`src/rtl/fir_filter_param.sv`:
```
// rtl/fir_filter_param.sv - parametrised direct-form FIR with runtime coefficients,
// 3-stage pipeline (multiply, sum/integrate, round/saturate) and optional integrator.
module fir_filter_param #(
  parameter int DATA_W    = 8,
  parameter int COEF_W    = 8,
  parameter int TAPS      = 4,
  parameter int OUT_SHIFT = 8,
  parameter int ACC_W     = 24,
  parameter logic [TAPS*COEF_W-1:0] COEF_INIT = 32'h3C44443C,
  localparam int AW = (TAPS > 1) ? $clog2(TAPS) : 1
) (
  input  logic              clk,
  input  logic              reset,
  input  logic              i_in_valid,
  input  logic [DATA_W-1:0] i_in_data,
  input  logic              i_clear,
  input  logic              i_mode,
  input  logic              i_coef_we,
  input  logic [AW-1:0]     i_coef_addr,
  input  logic [COEF_W-1:0] i_coef_wdata,
  output logic              o_out_valid,
  output logic [DATA_W-1:0] o_out_data,
  output logic              o_ovf
);

  localparam int PW  = DATA_W + COEF_W;
  localparam int SW  = PW + $clog2(TAPS);
  localparam int AEW = ACC_W + 1;
  localparam logic [AEW-1:0] RND = (AEW'(1) << OUT_SHIFT) >> 1;

  logic [DATA_W-1:0] r_x      [TAPS];
  logic [COEF_W-1:0] r_coef   [TAPS];
  logic [COEF_W-1:0] r_coef_s [TAPS];
  logic [PW-1:0]     r_p      [TAPS];
  logic              r_v0, r_v1, r_v2;
  logic [ACC_W-1:0]  r_acc, r_res;
  logic              r_sat2;

  logic [SW-1:0]     w_sum;
  logic [AEW-1:0]    w_acc_ext;
  logic [ACC_W-1:0]  w_acc_next;
  logic [ACC_W-1:0]  w_res;
  logic              w_sat;
  logic [AEW-1:0]    w_t;
  logic              w_t_ovf;
  logic              w_addr_ok;

  always_comb begin
    w_sum = '0;
    for (int k = 0; k < TAPS; k++) begin
      w_sum = w_sum + SW'(r_p[k]);
    end
  end

  // Integrator clamps at all-ones instead of wrapping.
  assign w_acc_ext  = {1'b0, r_acc} + AEW'(w_sum);
  assign w_acc_next = w_acc_ext[ACC_W] ? '1 : w_acc_ext[ACC_W-1:0];
  assign w_res      = i_mode ? w_acc_next : ACC_W'(w_sum);
  assign w_sat      = i_mode & (&w_acc_next);

  assign w_t       = (AEW'(r_res) + RND) >> OUT_SHIFT;
  assign w_t_ovf   = |w_t[AEW-1:DATA_W];
  assign w_addr_ok = {1'b0, i_coef_addr} < (AW+1)'(TAPS);

  always_ff @(posedge clk or posedge reset) begin
    if (reset) begin
      for (int k = 0; k < TAPS; k++) begin
        r_coef[k] <= COEF_INIT[k*COEF_W +: COEF_W];
      end
    end else if (i_coef_we && w_addr_ok) begin
      r_coef[i_coef_addr] <= i_coef_wdata;
    end
  end

  // Coefficients are snapshotted with each accepted sample so a same-cycle
  // write only affects later samples.
  always_ff @(posedge clk or posedge reset) begin
    if (reset) begin
      for (int k = 0; k < TAPS; k++) begin
        r_x[k]      <= '0;
        r_coef_s[k] <= COEF_INIT[k*COEF_W +: COEF_W];
        r_p[k]      <= '0;
      end
      r_v0        <= 1'b0;
      r_v1        <= 1'b0;
      r_v2        <= 1'b0;
      r_acc       <= '0;
      r_res       <= '0;
      r_sat2      <= 1'b0;
      o_out_valid <= 1'b0;
      o_out_data  <= '0;
      o_ovf       <= 1'b0;
    end else if (i_clear) begin
      for (int k = 0; k < TAPS; k++) begin
        r_x[k] <= '0;
      end
      r_v0        <= 1'b0;
      r_v1        <= 1'b0;
      r_v2        <= 1'b0;
      r_acc       <= '0;
      o_out_valid <= 1'b0;
    end else begin
      r_v0 <= i_in_valid;
      if (i_in_valid) begin
        r_x[0] <= i_in_data;
        for (int k = 1; k < TAPS; k++) begin
          r_x[k] <= r_x[k-1];
        end
        for (int k = 0; k < TAPS; k++) begin
          r_coef_s[k] <= r_coef[k];
        end
      end

      r_v1 <= r_v0;
      if (r_v0) begin
        for (int k = 0; k < TAPS; k++) begin
          r_p[k] <= PW'(r_coef_s[k]) * PW'(r_x[k]);
        end
      end

      r_v2 <= r_v1;
      if (r_v1) begin
        r_res  <= w_res;
        r_sat2 <= w_sat;
        if (i_mode) begin
          r_acc <= w_acc_next;
        end
      end

      o_out_valid <= r_v2;
      if (r_v2) begin
        o_out_data <= w_t_ovf ? '1 : w_t[DATA_W-1:0];
        o_ovf      <= w_t_ovf | r_sat2;
      end
    end
  end

endmodule

```
`config.mk`:
```
export PLATFORM = asap7
export DESIGN_NAME = fir_filter_param
export DESIGN_NICKNAME = d
export VERILOG_FILES = /design/src/rtl/fir_filter_param.sv
export SDC_FILE = /design/constraint.sdc
export NUM_CORES = 1
export LEC_CHECK = 0
export BUFFER_PORTS_ARGS = -buffer_cell BUFx4_ASAP7_75t_R
export CAP_MARGIN = 20
export CORE_UTILIZATION = 35
export CORNER = TC
export CTS_BUF_LIST = BUFx4_ASAP7_75t_R BUFx8_ASAP7_75t_R BUFx16f_ASAP7_75t_R
export DETAILED_ROUTE_END_ITERATION = 12
export GPL_ROUTABILITY_DRIVEN = 0
export HOLD_SLACK_MARGIN = 3.0
export PLACE_DENSITY = 0.51
export SLEW_MARGIN = 20
export SYNTH_ARGS = -nofsm -noshare
export SYNTH_HDL_FRONTEND = slang
export SYNTH_SLANG_ARGS = --single-unit
```
`constraint.sdc`:
```
# times in ps, capacitances in fF
create_clock -name clk -period 1325 [get_ports clk]
set_clock_uncertainty 10 [all_clocks]
set_input_delay 265 -clock clk [delete_from_list [all_inputs] [get_ports clk]]
set_output_delay 265 -clock clk [all_outputs]
set_load 2 [all_outputs]
```
### Word level (Yosys, flattened, before mapping)

Cells that the tools add are included.

| storage, ports and cells | value |
|---|---|
| flip-flop bits (word level) | 222 |
| output and inout port bits | 10 |

| operators by class | value |
|---|---|
| multiplexer cells | 15 |
| magnitude comparators | 2 |
| bitwise logic cells | 4 |
| add/subtract/negate cells | 5 |
| reductions and logical operators | 11 |
| multiply operators | 4 |

Operator list:

| kind | number |
|---|---|
| $mux W24 | 5 |
| $mul A8 B8 Y16 | 4 |
| $mux W32 | 2 |
| $bwmux W32 | 1 |
| $add A24 B18 Y25 | 1 |
| $add A24 B8 Y25 const B | 1 |
| $reduce_and A24 Y1 | 1 |
| $add A17 B16 Y18 | 1 |
| $add A18 B16 Y18 | 1 |
| $add A16 B16 Y17 | 1 |
| $demux W8 S2 | 1 |
| $mux W8 | 2 |
| $reduce_and A2 Y1 | 5 |
| $reduce_or A9 Y1 | 1 |
| $reduce_bool A2 Y1 | 3 |
| $mux W1 | 4 |
| $ge A3 B3 Y1 const B | 1 |
| $lt A3 B1 Y1 const B | 1 |
| $not A2 Y3 | 1 |
| $and A1 B1 Y1 | 1 |
| $logic_and A1 B1 Y1 | 1 |
| $not A1 Y1 | 1 |
| $or A1 B1 Y1 | 1 |

### Longest topological paths before layout

Gate-level depths: netlist of run 1.

| logic depth | value |
|---|---|
| depth after elaboration | 8 |
| gate-level depth with buffers | 27 |
| gate-level depth less buffers | 26 |

### Worst setup path after synthesis of run 1

Ideal clock, no wire load.

| timing path | value |
|---|---|
| path kind | register to register |
| start | reg r_x[2] in the netlist's numbering |
| end | reg r_p[15] in the netlist's numbering |
| data required time | 1290.0 ps |
| period minus slack after synthesis | 802.3 ps |
| stages on the path, launching flop included | 27 |
| path slack | 522.7 ps |
| data arrival time | 767.3 ps |
| setup time | 25.0 ps |
| path through | DFFASRHQNx1 > BUFx2 > OR4x1 > INVx1 > FAx1 > XOR2x2 > FAx1 > INVx1 > FAx1 > INVx1 > FAx1 > INVx1 > FAx1 > MAJx2 > MAJx2 > INVx1 > FAx1 > INVx1 > FAx1 > OR3x1 > AO21x1 > OA21x2 > OA22x2 > MAJx2 > MAJx2 > AND3x1 > AOI21x1 |

| on the way | value |
|---|---|
| cells in the longest elaborated chain, start to end | 1 |

RTL lines:

| item | RTL line | source |
|---|---|---|
| start, declared | 31 | `logic [DATA_W-1:0] r_x [TAPS];` |
| start signal, assigned by index | 107 | `r_x[k] <= r_x[k-1];` |
| $mul A8 B8 Y16 | 117 | `r_p[k] <= PW'(r_coef_s[k]) * PW'(r_x[k]);` |
| end signal, assigned by index | 117 |  |
| end, declared | 34 | `logic [PW-1:0] r_p [TAPS];` |

Every way passes these cells.
A chain may end at the register's enable or synchronous reset.

### Worst setup path in the final report of run 1

| timing path | value |
|---|---|
| start | reg r_p[17] in the netlist's numbering |
| end | reg r_sat2 |

| on the way | value |
|---|---|
| cells in the longest elaborated chain, start to end | 6 |

RTL lines:

| item | RTL line | source |
|---|---|---|
| $add A17 B16 Y18 | 51 | `w_sum = w_sum + SW'(r_p[k]);` |
| $add A18 B16 Y18 | 51 |  |
| $add A24 B18 Y25 | 56 | `assign w_acc_ext = {1'b0, r_acc} + AEW'(w_sum);` |
| $mux W24 | 57 | `assign w_acc_next = w_acc_ext[ACC_W] ? '1 : w_acc_ext[ACC_W-1:0];` |
| $reduce_and A24 Y1 | 59 | `assign w_sat = i_mode & (&w_acc_next);` |
| $and A1 B1 Y1 | 59 |  |
| end signal, assigned | 124 | `r_sat2 <= w_sat;` |
| end, declared | 37 | `logic r_sat2;` |

Every way passes these cells.

==> metrics.txt, run 1 <==
status complete, no violations; Overall Global Routing Usage 0.0767; Seq/Total Area, Yosys 0.273; Skew-Pair Late Insertion Delay 89 ps; top post-synthesis cells by count INVx1, NOR2x1, DFFASRHQNx1; Final nets ~2600; Die X 31.2 um; Worst Tran Pin Value 236 ps; Synth Cell Area approximately 300 um^2; CP Max Fanout 20; Synth Flop Type DFFASRHQNx1; # rows 107; GR Overflow Total 0; Tmin final 872 ps; crit start category register; fill cell count 4117; Syn. warnings 1; Worst Hold End r_res[19]$_DFFE_PP0P_; placed cell count 2679; Avg WL per Cell 2.27 um; Post-route DRC 0; pre-CTS WS 455 ps; post-CTS setup buffer count 0; FF+latch count, synth 215; DIE AREA about 1000 um^2; Non-Filler Instances ~2700; final hold vios 0; Yosys cell types 52; min setup slack post-route between 400 and 500 ps; WP data required about 1400 ps; Worst Hold Depth 1; most frequent cell after synthesis INVx1; die height 31.2 um; CTS tree done; total CTS buffers 15; Syn Inst Count about 2300; largest net degree at the start of global routing 117; worst r2r src r_p[17]$_DFFE_PP0P_; hold_buf cts 0; I/O Buffers 33; ranking of synthesized cells by area DFFASRHQNx1, FAx1, NOR2x1, XNOR2x2, INVx1; CTS H-tree lvls 1; Clk pin slew, worst setup/hold paths 16 ps; unrepaired setup endpoints after global routing no; worst relative slew slack 0.263; worst setup path startpoint r_p[17]$_DFFE_PP0P_; final number of setup-violating endpoints 0; first-pass GRT wire length 9.70 mm; clock tree buffer depth 3; Syn-to-layout area delta 6.04%; max_cap viols 0; Final period util 0.658; kind of critical path reg -> reg; HPWL after detailed placement 4.87 mm; max-slew violation count 0; Post-CTS Resized 0; CTS root buf BUFx8; drt total wl 6.13 mm; number of DRC markers in iteration 0 466; Reg2Reg Capture Point r_sat2$_DFFE_PP0P_; Hold Crit Class reg -> reg; Arr. time, crit path 926 ps; DRT antenna net count 0; vias in the first global route 17700; Crit. End Element register; asr flop ratio synth 1.00; starting density of the core 0.354; R2R cell count 22; ratio of cells with drive above 1 in the final layout 0.271; DR pass1 iterations 4; setup TNS 0 ps; Seq. cell area 81.5 um^2; diodes inserted 0; Mapped Avg Cell Area roughly 0.13 um^2; most area-hungry cell type in the Yosys netlist DFFASRHQNx1; worst min-delay path startpoint r_res[19]$_DFFE_PP0P_; Vias between 15000 and 20000; Fmax achieved about 1100 MHz; multi-input combinational cell area 191 um^2; core area between 800 and 900 um^2; Yosys top cell area share 0.273; clock sink count 215; vias per cell approximately 6.9; io pins 34; reg2reg setup slack about 450 ps
-- layout by cell type (no fill, tap or decap), types with 45 or more instances in the layout --
cell type / netlist / routed
INVx1: 378 / 375
NOR2x1: 279 / 279
DFFASRHQNx1: 215 / 215
TIEHIx1: 1 / 215
FAx1: 183 / 183
XNOR2x2: 152 / 152
NAND2x1: 150 / 150
OA21x2: 114 / 114
AO21x1: 69 / 69
MAJx2: 67 / 67
OR2x2: 62 / 62
OR3x1: 56 / 56
XOR2x2: 54 / 54
OA211x2: 54 / 54
AOI21x1: 48 / 48
AND3x1: 47 / 47
AND2x2: 46 / 46
OAI21x1: 45 / 45
-- area by class of cell --
| cell class | instances | area share |
|---|---|---|
| Inverter | 378 | 0.0524 |
| Clock buffer | 17 | 0.0147 |
| Sequential cell | 215 | 0.257 |
| Multi-Input combinational cell | 1562 | 0.604 |
| Tap cell | 268 | 0.0247 |
| Clock inverter | 8 | 0.00295 |
| Tie cell | 215 | 0.0297 |
| Timing Repair Buffer | 42 | 0.0146 |
-- how the worst max path moves through the flow --
stage	endpoint	slack, ps	depth (start not counted)
floorplan	r_coef[10]$_DFFE_PP1P_	194	1
global placement	r_sat2$_DFFE_PP0P_	468	22
detailed placement	r_sat2$_DFFE_PP0P_	455	22
CTS	r_sat2$_DFFE_PP0P_	450	22
global route	r_sat2$_DFFE_PP0P_	413	22
finish	r_sat2$_DFFE_PP0P_	453	22
-- layer usage --
| layer | wire length (um) | global-route usage |
|---|---|---|
| M2 | 2510 | 0.183 |
| M7 | 0 | 0 |
| M3 | 3300 | 0.169 |
| M6 | 0 | 0 |
| M5 | 79 | 0.00721 |
| M4 | 251 | 0.00953 |
-- registers in the layout (all words and copies together) (netlist names) --
signal,cells
o_out_data,8
o_out_valid,1
o_ovf,1
r_acc,24
r_coef,32
r_coef_s,32
r_p,64
r_res,17
r_sat2,1
r_v0,1
r_v1,1
r_v2,1
r_x,32
-- critical path: stages (launching register included) --
cell and delay [ps]:
DFFASRHQNx1 64, INVx1 22, FAx1 60, FAx1 90, NAND2x1 36, FAx1 63, INVx1 22, FAx1 27
INVx1 23, FAx1 33, INVx1 25, NAND2x1 20, AOI221x1 19, AO31x2 25, OA33x2 43, AO211x2 30
AND4x2 26, NOR3x1 17, OAI21x1 60, OA21x2 46, AOI22x1 17, AND5x2 41, AO32x2 27
-- kinds of logic (layout without fill, tap and decap cells) --
family                     count (synthesis)  count (layout)  synth area share
adders and majority gates                250             250             0.155
AOI/OAI and AO/OA                        415             415             0.165
xor gates and xnor gates                 211             211             0.114
and+or+nand+nor                          686             686             0.207
other                                      1             215          0.000146
DFF                                      215             215             0.273
buffers and inverters                    503             445            0.0869
-- stage by stage --
step	hold WS [ps]	utilization	cell area (um^2)
finish	45.6	0.376	317
global route	47.3	0.376	317
CTS	46.2	0.375	316
detailed placement	46.4	0.369	311
global placement	46.1	0.369	311
floorplan	43.6	-	308
Power of run 1 is not shown: default switching activity piles up to over one toggle a cycle in this logic, so the estimate is an artifact.
==> run 2, diff against run 1 <==
--- a/config.mk
+++ b/config.mk
@@ -5,6 +5,7 @@
 export SDC_FILE = /design/constraint.sdc
 export NUM_CORES = 1
 export LEC_CHECK = 0
+export ABC_AREA = 1
 export BUFFER_PORTS_ARGS = -buffer_cell BUFx4_ASAP7_75t_R
 export CAP_MARGIN = 20
 export CORE_UTILIZATION = 35
@@ -13,7 +14,7 @@
 export DETAILED_ROUTE_END_ITERATION = 12
 export GPL_ROUTABILITY_DRIVEN = 0
 export HOLD_SLACK_MARGIN = 3.0
-export PLACE_DENSITY = 0.51
+export PLACE_DENSITY = 0.53
 export SLEW_MARGIN = 20
 export SYNTH_ARGS = -nofsm -noshare
 export SYNTH_HDL_FRONTEND = slang
==> constraint.sdc (replaced) <==
# times in ps, capacitances in fF
create_clock -name clk -period 780 [get_ports clk]
set_clock_uncertainty 10 [all_clocks]
set_input_delay 156 -clock clk [delete_from_list [all_inputs] [get_ports clk]]
set_output_delay 156 -clock clk [all_outputs]
set_load 2 [all_outputs]
==> run 2 against run 1 <==
Global-route usage rose by 0.28 points. Routed wire length rose by 6.7%. Area after synthesis rose by 2.6%. Cell area rose by 5.2%. Critical path depth rose by 4. Die area rose by 2.4%. Sequential share of layout area fell by 1.3 points. Synthesized cell count rose by 11%. Critical path type unchanged. Critical endpoint unchanged.
==> metrics.txt, run 2 <==
Tmin final 749 ps; final hold vios 0; I/O Buffers 33; Adder-Cell Fraction of Synth Area 0.125; Syn. warnings 1; most frequent CP cell INVx1; Vias 19900; # rows 109; WP data required 835 ps; Yosys top cell area share 0.266; vias in the first global route 18800; Tot Pwr 1.36 mW; total CTS buffers 15; Largest register FFs 64; Hold Crit Class reg -> reg; M4 usage 0.0108; fill cell count 4391; status complete, no violations; core area 869 um^2; M2 GRT Util 0.186; FF+latch count, synth 215; most area-hungry cell type in the Yosys netlist DFFASRHQNx1; Synth Flop Type DFFASRHQNx1; most frequent cells in the layout INVx1, NOR2x1, DFFASRHQNx1, TIEHIx1, FAx1; max_cap viols 0; CTS root buf BUFx8; crit start category register; critical path's slowest cell FAx1; Fmax achieved 1330 MHz; most used routing layer M2; Post-route DRC 0; worst setup path startpoint r_p[1]$_DFFE_PP0P_; Avg WL per Cell 2.15 um; most flop-heavy register r_p; Simple-Gate Fraction of Synth Area 0.231; Die X 31.6 um; worst relative slew slack 0.333; post-synthesis compound-gate area fraction 0.177; kind of critical path reg -> reg; most frequent cell after synthesis INVx1; top post-synthesis cells by count INVx1, NOR2x1, DFFASRHQNx1; vias per cell 6.54; Arr. time, crit path 804 ps; Non-Filler Instances 3040; most common cell after layout, fill and taps aside INVx1; Crit. End Element register; ratio of cells with drive above 1 in the final layout 0.171; Mapped Avg Cell Area 0.121 um^2; io pins 34; GR Overflow Total 0; DIE AREA 997 um^2; CTS H-tree lvls 1; DR pass1 iterations 4; Synth Cell Area between 300 and 400 um^2; Syn-to-layout area delta 8.74%; CP bufs+invs 7; M3 GRT Util 0.177; ranking of synthesized cells by area DFFASRHQNx1, NOR2x1, FAx1, XOR2x2, INVx1; DRT antenna net count 0; largest family of logic cells by synthesized area simple AND/OR/NAND/NOR gates; largest net degree at the start of global routing between 90 and 100; max-slew violation count 0; Final nets 2966; drt total wl 6.54 mm; leak pwr 261 nW; clock sink count 215; Clk pin slew, worst setup/hold paths 18 ps; VDD IR max between 0.002 and 0.0025 V; worst r2r src r_p[1]$_DFFE_PP0P_; Max stage delay on crit path 71 ps; Final period util 0.961; Syn Inst Count 2523; XOR/XNOR share of the synthesized area 0.0943; HPWL after detailed placement 5.50 mm; Seq/Total Area, Yosys 0.266; Yosys cell types 40; die height 31.6 um; worst min-delay path startpoint r_coef[15]$_DFFE_PP0P_; pwr dens 4080 nW/um^2; starting density of the core 0.352; asr flop ratio synth 1.00; diodes inserted 0; CTS tree done; placed cell count 2993; CP delay by family, top adder cells; Worst Tran Pin Value 213 ps; first-pass GRT wire length around 10 mm; CP Max Fanout 6; Skew-Pair Late Insertion Delay 88 ps; unrepaired setup endpoints after global routing yes; final number of setup-violating endpoints 0; clock tree buffer depth 3; number of DRC markers in iteration 0 420; Overall Global Routing Usage 0.0795
==> run 2: cell count changes in the layout (fill, tap and decap cells not counted), moves of 95 or more <==
cell     previous run  this run
XOR2x2             54       157
NOR2x1            279       464
AO21x1             69       164
OA21x2            114        19
INVx1             375       548
XNOR2x2           152        22
==> run 2: layer usage <==
layer	part of all wire	routed length [um]
M2	0.40	2610
M3	0.54	3520
M4	0.045	296
M5	0.018	117
M6	0	0
M7	0	0
==> run 2: worst register-to-register path: stages, from the launching register on <==
cell and delay, ps:
DFFASRHQNx1 62, INVx1 19, FAx1 60, FAx1 71
INVx1 29, NOR3x1 21, INVx1 23, FAx1 70
INVx1 21, FAx1 26, INVx1 22, FAx1 25
INVx1 21, NOR3x1 18, AOI21x1 16, NOR2x1 23
NOR2x1 20, NOR2x1 16, NAND2x1 11, OAI21x1 18
NOR2x2 24, BUFx3 33, NAND2x2 19, NAND3x1 14
NOR2x1 14, NAND2x1 11, OAI21x1 12
==> run 2: path summary, 6_finish.rpt <==
kind / endpoint / slack [ps] / cells past startpoint
max: r_sat2$_DFFE_PP0P_ / 31 / 26
min: r_coef_s[15]$_DFFE_PP0P_ / 45 / 1
max reg2reg: r_sat2$_DFFE_PP0P_ / 31 / 26
min reg2reg: r_coef_s[15]$_DFFE_PP0P_ / 45 / 1
max in group asynchronous: r_coef_s[14]$_DFFE_PP1P_ / 473 / 4
min in group asynchronous: r_acc[14]$_DFFE_PP0P_ / 75 / 2
==> run 2: cell families (layout without fill, tap and decap cells) <==
group / Yosys count / count (layout)
AO/OA/AOI/OAI: 494 / 494
XOR/XNOR: 180 / 180
adder cells (fa/ha/maj): 190 / 190
buffers and inverters: 666 / 696
flip-flops: 215 / 215
other: 1 / 215
AND/OR/NAND/NOR: 777 / 777
==> run 2: cell type report <==
type	count	area, um^2	share of cell area
Tap cell	273	7.96	0.0239
Sequential cell	215	81.5	0.245
Clock inverter	6	0.904	0.00271
Timing Repair Buffer	115	11.6	0.0350
Tie cell	215	9.40	0.0282
Clock buffer	19	4.93	0.0148
Inverter	556	24.5	0.0736
Multi-Input combinational cell	1641	192	0.577
==> run 2: what timing repair did <==
item	in CTS	in global routing
pin swaps	5	8
hold buffers	0	0
resized for setup	0	4
setup endpoints to repair	15	40
setup buffers	6	14
==> run 2: report_power, final <==
group          internal (mW)  total [mW]  leakage [nW]  switching (mW)
clock network          0.137       0.266          8.46           0.129
logic                  0.290       0.752           219           0.462
registers              0.293       0.342          33.5          0.0489
total                  0.720        1.36           261           0.639
==> run 2: through the flow <==
| stage | hold WS, ps | util | setup TNS, ps | worst slack [ps] | area (um^2) |
|---|---|---|---|---|---|
| after floorplan | 44.5 | - | 0 | 40.8 | 316 |
| after global placement | 47.1 | 0.373 | -73.7 | -26.9 | 324 |
| after detailed placement | 47.4 | 0.373 | -107 | -28.9 | 324 |
| after CTS | 46.1 | 0.380 | 0 | 1.33 | 331 |
| after global routing | 47.3 | 0.383 | -8.25 | -6.81 | 333 |
| final | 45.0 | 0.383 | 0 | 30.8 | 333 |
Power figures use the tool's default switching activity.
==> run 3, diff against run 2 <==
--- a/config.mk
+++ b/config.mk
@@ -8,13 +8,15 @@
 export ABC_AREA = 1
 export BUFFER_PORTS_ARGS = -buffer_cell BUFx4_ASAP7_75t_R
 export CAP_MARGIN = 20
+export CELL_PAD_IN_SITES_DETAIL_PLACEMENT = 1
+export CELL_PAD_IN_SITES_GLOBAL_PLACEMENT = 1
 export CORE_UTILIZATION = 35
 export CORNER = TC
 export CTS_BUF_LIST = BUFx4_ASAP7_75t_R BUFx8_ASAP7_75t_R BUFx16f_ASAP7_75t_R
 export DETAILED_ROUTE_END_ITERATION = 12
 export GPL_ROUTABILITY_DRIVEN = 0
 export HOLD_SLACK_MARGIN = 3.0
-export PLACE_DENSITY = 0.53
+export PLACE_DENSITY = 0.69
 export SLEW_MARGIN = 20
 export SYNTH_ARGS = -nofsm -noshare
 export SYNTH_HDL_FRONTEND = slang
==> run 3 against run 2 <==
Core utilization increased by 0.19 points. First-iteration DRC count decreased by 6.9%. Clock power decreased by 3%. Highest routed layer unchanged. Critical endpoint unchanged. Routed wire length increased by 4.7%. Maximum frequency decreased by 0.15%.
==> metrics.txt, run 3 (same netlist as run 2, synthesis figures left out) <==
DR WL M4 329 um; ratio of cells with drive above 1 in the final layout 0.176; wl on M2 roughly 2.6 mm; Tot Pwr 1.36 mW; HPWL after detailed placement a little under 6 mm; CP bufs+invs 7; Hold Crit Class reg -> reg; kind of critical path reg -> reg; Avg WL per Cell 2.24 um; final core occ 0.385; vias per cell 6.66; DRT antenna net count 0; clock tree buffer depth 3; largest net degree at the start of global routing between 70 and 80; Tmin final 750 ps; WP data required 836 ps; CTS root buf BUFx8; Max stage delay on crit path 75 ps; io pins 34; Final period util 0.962; Non-Filler Instances between 3000 and 4000; final hold vios 0; CP Max Fanout 5; Post-route DRC 0; Arr. time, crit path approximately 810 ps; drt total wl 6.85 mm; R2R cell count 26; most flop-heavy register r_p; worst r2r src r_p[33]$_DFFE_PP0P_; worst setup path startpoint r_p[33]$_DFFE_PP0P_; diodes inserted 0; setup TNS 0 ps; Worst Hold Depth 1; min setup slack post-route 29.6 ps; leak pwr 264 nW; Final nets 2983; most frequent cells in the layout INVx1, NOR2x1, DFFASRHQNx1, TIEHIx1, FAx1; Skew-Pair Late Insertion Delay 89 ps; Worst Hold End r_coef_s[15]$_DFFE_PP0P_; status complete, no violations; max-slew violation count 0; CTS tree done; max_cap viols 0; WP depth 26; starting density of the core 0.352; Reg2Reg Capture Point r_sat2$_DFFE_PP0P_; Largest register FFs 64; final number of setup-violating endpoints 0; reg2reg setup slack 30 ps; CTS H-tree lvls 1; CP delay by family, top adder cells; most frequent CP cell INVx1; DR pass1 iterations 4; Die X 31.6 um; WL M3 3.81 mm; crit start category register; clock sink count 215; GR Overflow Total 0; Syn-to-layout area delta 9.28%; pwr dens between 4000 and 5000 nW/um^2; Clk pin slew, worst setup/hold paths 19 ps; worst min-delay path startpoint r_coef[15]$_DFFE_PP0P_; worst relative slew slack 0.275; Max Used Layer M5; critical path's slowest cell FAx1; Worst Tran Pin Value 232 ps; # rows 109; first-pass GRT wire length 10.8 mm; core area 869 um^2; Overall Global Routing Usage 0.0837; die height 31.6 um; Crit. End Element register; vias in the first global route 20200; placed cell count 2992; Vias 20400; VDD IR max 0.00229 V; I/O Buffers 33; pre-CTS WS -35.8 ps; most common cell after layout, fill and taps aside INVx1; total CTS buffers 15; DIE AREA 997 um^2; unrepaired setup endpoints after global routing yes; number of DRC markers in iteration 0 391; Fmax achieved ~1300 MHz
[run 3: metrics by stage]
step,cell area [um^2],hold slack (ps)
global route,335,45.7
global placement,324,47.1
detailed placement,324,47.5
finish,335,44.7
CTS,331,44.2
floorplan,316,44.5
[run 3: what timing repair did]
| action | CTS | global route |
|---|---|---|
| setup buffers | 8 | 28 |
| resized for setup | 0 | 4 |
| endpoints found under the setup margin | 24 | 44 |
| pin swaps | 5 | 24 |
| hold endpoints to repair | 0 | 0 |
| hold buffers | 0 | 0 |
| cloned | 0 | 0 |
[run 3: worst register-to-register path, delay by kind of cell (launching register included)]
family | cells | stage delay [ps]
adder cells (fa/ha/maj) | 5 | 250
AND/OR/NAND/NOR | 11 | 202
buffers and inverters | 7 | 158
flip-flops | 1 | 62
AO/OA/AOI/OAI | 3 | 49
[run 3: cell type report]
class                      count  area [um^2]
tie                          215         9.40
clock buffer                  16         4.48
clock inverter                 9         1.30
multi-input combinational   1641          192
inverter                     556         24.6
timing repair buffer         132         13.4
fill                        5383          535
tap                          273         7.96
sequential                   215         81.5
[run 3: worst max path at each step]
stage	slack (ps)	to
after global placement	-19	r_sat2$_DFFE_PP0P_
after detailed placement	-36	r_sat2$_DFFE_PP0P_
after global routing	-14	r_sat2$_DFFE_PP0P_
after CTS	4	r_sat2$_DFFE_PP0P_
after floorplan	41	r_acc[20]$_DFFE_PP0P_
final	30	r_sat2$_DFFE_PP0P_
[run 3: power by group]
group / internal [mW] / switching (mW) / total (mW)
logic: 0.292 / 0.464 / 0.756
clock network: 0.128 / 0.130 / 0.258
registers: 0.293 / 0.0494 / 0.343
[run 3: metal layers]
layer | track usage | up-vias
M1 | - | 7551
M2 | 0.188 | 12000
M3 | 0.194 | 738
M4 | 0.00956 | 54
M5 | 0.00864 | 0
M6 | 0 | 0
M7 | 0 | -
